### src/rtl/hart_pkg.sv
// Shared widths, defaults and refractory state encoding for the heart-rate front end.
package hart_pkg;

  localparam int HART_W = 6;
  localparam logic [HART_W-1:0] HART_MAX = 6'd63;

  localparam int WINDOW_DEF  = 1000;
  localparam int REFRACT_DEF = 200;

  localparam logic [0:0] ST_IDLE  = 1'b0;
  localparam logic [0:0] ST_BLOCK = 1'b1;

  function automatic logic [HART_W-1:0] sat_inc(input logic [HART_W-1:0] v, input logic inc);
    return (inc && (v != HART_MAX)) ? v + 6'd1 : v;
  endfunction

endpackage

### src/rtl/hart_meter_beat_sync.sv
// Beat input conditioning: synchroniser, rising-edge detect and refractory lockout.
//   state    | meaning
//   ST_IDLE  | armed; next rising edge is accepted as a beat
//   ST_BLOCK | refractory window running; edges are dropped
module beat_sync
  import hart_pkg::*;
#(
  parameter int REFRACT = REFRACT_DEF
) (
  input  logic slow,
  input  logic reset,
  input  logic beat,
  output logic beat_ok
);

  localparam int RW = (REFRACT > 1) ? $clog2(REFRACT) : 1;
  localparam logic [RW-1:0] RLOAD = RW'(REFRACT - 1);

  logic          sync_q1;
  logic          sync_q2;
  logic          sync_q3;
  logic [0:0]    state;
  logic [RW-1:0] rcnt;
  logic          rise;

  assign rise    = sync_q2 & ~sync_q3;
  assign beat_ok = rise && (state == ST_IDLE);

  always_ff @(posedge slow) begin
    if (reset) begin
      sync_q1 <= 1'b0;
      sync_q2 <= 1'b0;
      sync_q3 <= 1'b0;
      state   <= ST_IDLE;
      rcnt    <= '0;
    end else begin
      sync_q1 <= beat;
      sync_q2 <= sync_q1;
      sync_q3 <= sync_q2;
      if (state == ST_IDLE) begin
        if (rise) begin
          state <= ST_BLOCK;
          rcnt  <= RLOAD;
        end
      end else begin
        // Edges arriving here are lost for good; only a fresh 0->1 re-arms.
        if (rcnt == '0) begin
          state <= ST_IDLE;
        end else begin
          rcnt <= rcnt - 1'b1;
        end
      end
    end
  end

endmodule

### src/rtl/hart_meter.sv
// Heart-rate meter: counts accepted beats per fixed window of slow cycles and
// publishes the saturated count with a one-cycle update strobe.
module hart_meter
  import hart_pkg::*;
#(
  parameter int WINDOW  = WINDOW_DEF,
  parameter int REFRACT = REFRACT_DEF
) (
  input  logic              slow,
  input  logic              reset,
  input  logic              beat,
  output logic [HART_W-1:0] hart,
  output logic              hart_upd,
  output logic              geen_hart
);

  localparam int WW = (WINDOW > 1) ? $clog2(WINDOW) : 1;
  localparam logic [WW-1:0] LAST = WW'(WINDOW - 1);

  logic              beat_ok;
  logic [WW-1:0]     wcnt;
  logic [HART_W-1:0] bcnt;
  logic [HART_W-1:0] bnext;
  logic              close;

  beat_sync #(
    .REFRACT(REFRACT)
  ) u_beat_sync (
    .slow   (slow),
    .reset  (reset),
    .beat   (beat),
    .beat_ok(beat_ok)
  );

  assign close = (wcnt == LAST);
  // A beat accepted on the close cycle belongs to the closing window.
  assign bnext = sat_inc(bcnt, beat_ok);

  always_ff @(posedge slow) begin
    if (reset) begin
      wcnt      <= '0;
      bcnt      <= '0;
      hart      <= '0;
      hart_upd  <= 1'b0;
      geen_hart <= 1'b1;
    end else begin
      hart_upd <= close;
      if (close) begin
        wcnt      <= '0;
        bcnt      <= '0;
        hart      <= bnext;
        geen_hart <= (bnext == '0);
      end else begin
        wcnt <= wcnt + 1'b1;
        bcnt <= bnext;
      end
    end
  end

endmodule

### config.mk
export PLATFORM = asap7
export DESIGN_NAME = hart_meter
export DESIGN_NICKNAME = d
export VERILOG_FILES = /design/src/rtl/hart_pkg.sv /design/src/rtl/hart_meter_beat_sync.sv /design/src/rtl/hart_meter.sv
export SDC_FILE = /design/constraint.sdc
export NUM_CORES = 1
export LEC_CHECK = 0
export BUFFER_PORTS_ARGS = -buffer_cell BUFx4_ASAP7_75t_R
export CORE_MARGIN = 1.5
export CORE_UTILIZATION = 60
export CORNER = BC
export CTS_CLUSTER_DIAMETER = 20
export CTS_CLUSTER_SIZE = 25
export DETAILED_ROUTE_END_ITERATION = 8
export GPL_TIMING_DRIVEN = 0
export PLACE_DENSITY = 0.87
export SLEW_MARGIN = 20
export SYNTH_ARGS = -nofsm -noshare
export SYNTH_HDL_FRONTEND = slang
export SYNTH_SLANG_ARGS = --single-unit
export TNS_END_PERCENT = 10
### constraint.sdc
# times in ps, capacitances in fF
create_clock -name slow -period 530 [get_ports slow]
set_input_delay 53 -clock slow [delete_from_list [all_inputs] [get_ports slow]]
set_output_delay 53 -clock slow [all_outputs]
set_load 0.5 [all_outputs]
==> reports/qor.csv <==
metric;value;unit
status;completed;
Sw Ratio;0.259;
M4 wire len;22;µm
Synth Register Bits;36;
Peak supply drop;0.00204;V
Worst setup SP type;register;
Finish-stage setup viols;0;
Clock Pin Slew Worst Setup and Hold Paths;24;ps
most common cell after layout, fill and taps aside;DFFHQNx1;
multi-input logic area;11.3;µm²
dpl cell area;25.2;µm²
Synth area leaders;DFFHQNx1 46%, NAND2x1 5.3%, NOR2x1 4.6%;
post-DP HPWL;255;µm
Root Buffer;BUFx2;
final WL;336;µm
CTS Buffer Depth;2;
final instance area;25.9;µm²
Synth area leader;DFFHQNx1;
Max Clock Skew;3.45;ps
RD Place Congestion;0.501;
Worst Max-Slew Pin Slew;53.7;ps
die area;84.2;µm²
worst hold slack;29.4;ps
reg2reg setup slack;337;ps
clock period minus worst slack;193;ps
Seq pwr share;0.579;
wire length on M2;126;µm
most frequent cells in the layout;36 x DFFHQNx1, 14 x INVx1, 14 x NAND2x1;
routed vias/inst;6.24;
clk sink count;36;
internal power;0.140;mW
share of cells above drive strength 1;0.282;
post-CTS setup buffer count;0;
static leakage;15.9;nW
DRC viols;0;
fin nets;183;
max-cap violations;0;
Synth top area share;0.458;
fin cells;225;
Syn Std Cell Area;22.9;µm²
grt total ovfl;0;
final core area utilization;0.708;
Post-DRT Antenna Nets;0;
CTS Buf Count;5;
crit path max-delay cell type;DFFHQNx1;
logic gate share of total power;0.116;
RSZ-0062 raised after global routing;no;
Req. time, crit path;569;ps
antenna fix cells;0;
CTS Hold Bufs;0;
slew margin rel.;0.832;
# H-tree levels;2;
pwr/cell area;7300;nW/µm²
FF/Latch Area;10.5;µm²
Distinct cells, synth;30;
crit-path max FO;10;
drt initial violations;19;
Cell Chain, Critical Path;OR3x1 > OR4x1 > OR2x2 > AND2x4 > BUFx6f > AND2x2;
first-pass GRT wire length;583;µm
Final Hold Viols;0;
Max Slew Vio Count;0;
cell count after placement;217;
Starting Density;0.626;
Setup crit end kind;register;
final setup TNS;0;ps
largest net degree at the start of global routing;12;
CTS tree;built;
io pins;11;
sequential fraction of the synthesis area;0.458;
Skew-Pair Late Insertion Delay;38;ps
M3 routed WL;179;µm
critical path arrival;233;ps
drt pass-1 iters;3;
final cycle utilization of the critical path;0.364;
fillers;173;
Global Route Usage Sum;0.0526;
Area Overhead vs Synth;13.0;%
YS warnings;1;
row count;22;
Port-buffer cells;10;
number of global-route vias before repair;1377;
share of total power in the clock network;0.305;
Synth Area per Inst;0.141;µm²
Synthesized Nets;166;
Switch Pwr;0.0488;mW
WL/cell;1.49;µm
Max Clock Freq;5180;MHz
Die Wd;9.18;µm
Die Y;9.18;µm
crit path kind;register to register;
hold crit path type;input pin to register;
vias post-DR;1403;
Post-Synthesis Cells;163;
CP peak stage delay;52;ps
post-cts repair resize count;0;
Core ar.;36.6;µm²
[synthesized netlist by cell type]
| library cell | n |
|---|---|
| NOR3x1 | 2 |
| INVx1 | 14 |
| AND5x1 | 1 |
| BUFx6f | 1 |
| AOI21x1 | 3 |
| AND2x4 | 2 |
| AND3x1 | 11 |
| AO221x1 | 1 |
| AND2x2 | 11 |
| BUFx2 | 2 |
| OAI21x1 | 3 |
| BUFx3 | 2 |
| AO32x1 | 2 |
| OR4x1 | 4 |
| AO21x2 | 1 |
| OA211x2 | 2 |
| AOI211x1 | 2 |
| AND4x1 | 4 |
| DFFHQNx1 | 36 |
| AO21x1 | 2 |
| OR2x2 | 3 |
| AO22x1 | 3 |
| NOR2x1 | 12 |
| XOR2x1 | 1 |
| NAND2x1 | 14 |
| XOR2x2 | 5 |
| OAI22x1 | 3 |
| OA21x2 | 4 |
| OR3x1 | 11 |
| AOI221x1 | 1 |
[critical path, delay by kind of cell, from the launching register on]
kind	cells	cell delay (ps)
buffers and inverters	1	16
AND/OR/NAND/NOR	5	123
flip-flops	1	52
[flip-flops by register name (all words and copies together) (netlist names)]
name                 cells
u_beat_sync.state        1
u_beat_sync.sync_q2      1
geen_hart                1
bcnt                     6
wcnt                    10
hart                     6
u_beat_sync.sync_q1      1
u_beat_sync.rcnt         8
u_beat_sync.sync_q3      1
hart_upd                 1
[cell families (layout without fill, tap and decap cells)]
logic type / Yosys count / in the layout / share of synthesized area
AO/OA/AOI/OAI: 27 / 27 / 0.148
XOR/XNOR: 6 / 6 / 0.0426
buffers and inverters: 19 / 37 / 0.0471
flip-flops: 36 / 36 / 0.458
AND/OR/NAND/NOR: 75 / 75 / 0.304
[metrics by stage]
| stage | total power, mW | worst slack [ps] |
|---|---|---|
| 2_1_floorplan | 0.133 | 345 |
| 3_3_place_gp | 0.135 | 340 |
| 3_5_place_dp | 0.135 | 338 |
| 4_1_cts | 0.189 | 338 |
| 5_1_grt | 0.193 | 333 |
| 6_report | 0.189 | 337 |
[final cells by class]
cell class	instances	area share
Buffer	5	0.0180
Clock buffer	7	0.0231
Clock inverter	1	0.00282
Inverter	14	0.0237
Multi-Input combinational cell	108	0.438
Sequential cell	36	0.406
Tap cell	44	0.0496
Timing Repair Buffer	10	0.0394
[per-layer routing]
| layer | up-vias | part of all wire | GRT usage |
|---|---|---|---|
| M7 | - | 0 | 0 |
| M6 | 0 | 0 | 0 |
| M5 | 0 | 0.024 | 0.0178 |
| M4 | 14 | 0.065 | 0.0243 |
| M3 | 54 | 0.53 | 0.110 |
| M2 | 746 | 0.38 | 0.103 |
| M1 | 589 | - | - |
[power by group through the flow]
stage	registers, mW	logic, mW	clock network [mW]
floorplan	0.113	0.0199	0
global placement	0.113	0.0215	0
detailed placement	0.113	0.0219	0
CTS	0.109	0.0220	0.0581
global route	0.110	0.0227	0.0604
finish	0.109	0.0220	0.0576
[path summary, 6_finish.rpt]
| kind | from | endpoint | cells after the start |
|---|---|---|---|
| worst max-delay path | wcnt[0]$_SDFF_PP0_ | wcnt[7]$_SDFF_PP0_ | 6 |
| worst min-delay path | beat | u_beat_sync.sync_q1$_SDFF_PP0_ | 2 |
| worst max register to register | wcnt[0]$_SDFF_PP0_ | wcnt[7]$_SDFF_PP0_ | 6 |
| worst min register to register | u_beat_sync.sync_q1$_SDFF_PP0_ | u_beat_sync.sync_q2$_SDFF_PP0_ | 1 |
Note: power is estimated with default switching activity, not from simulation.
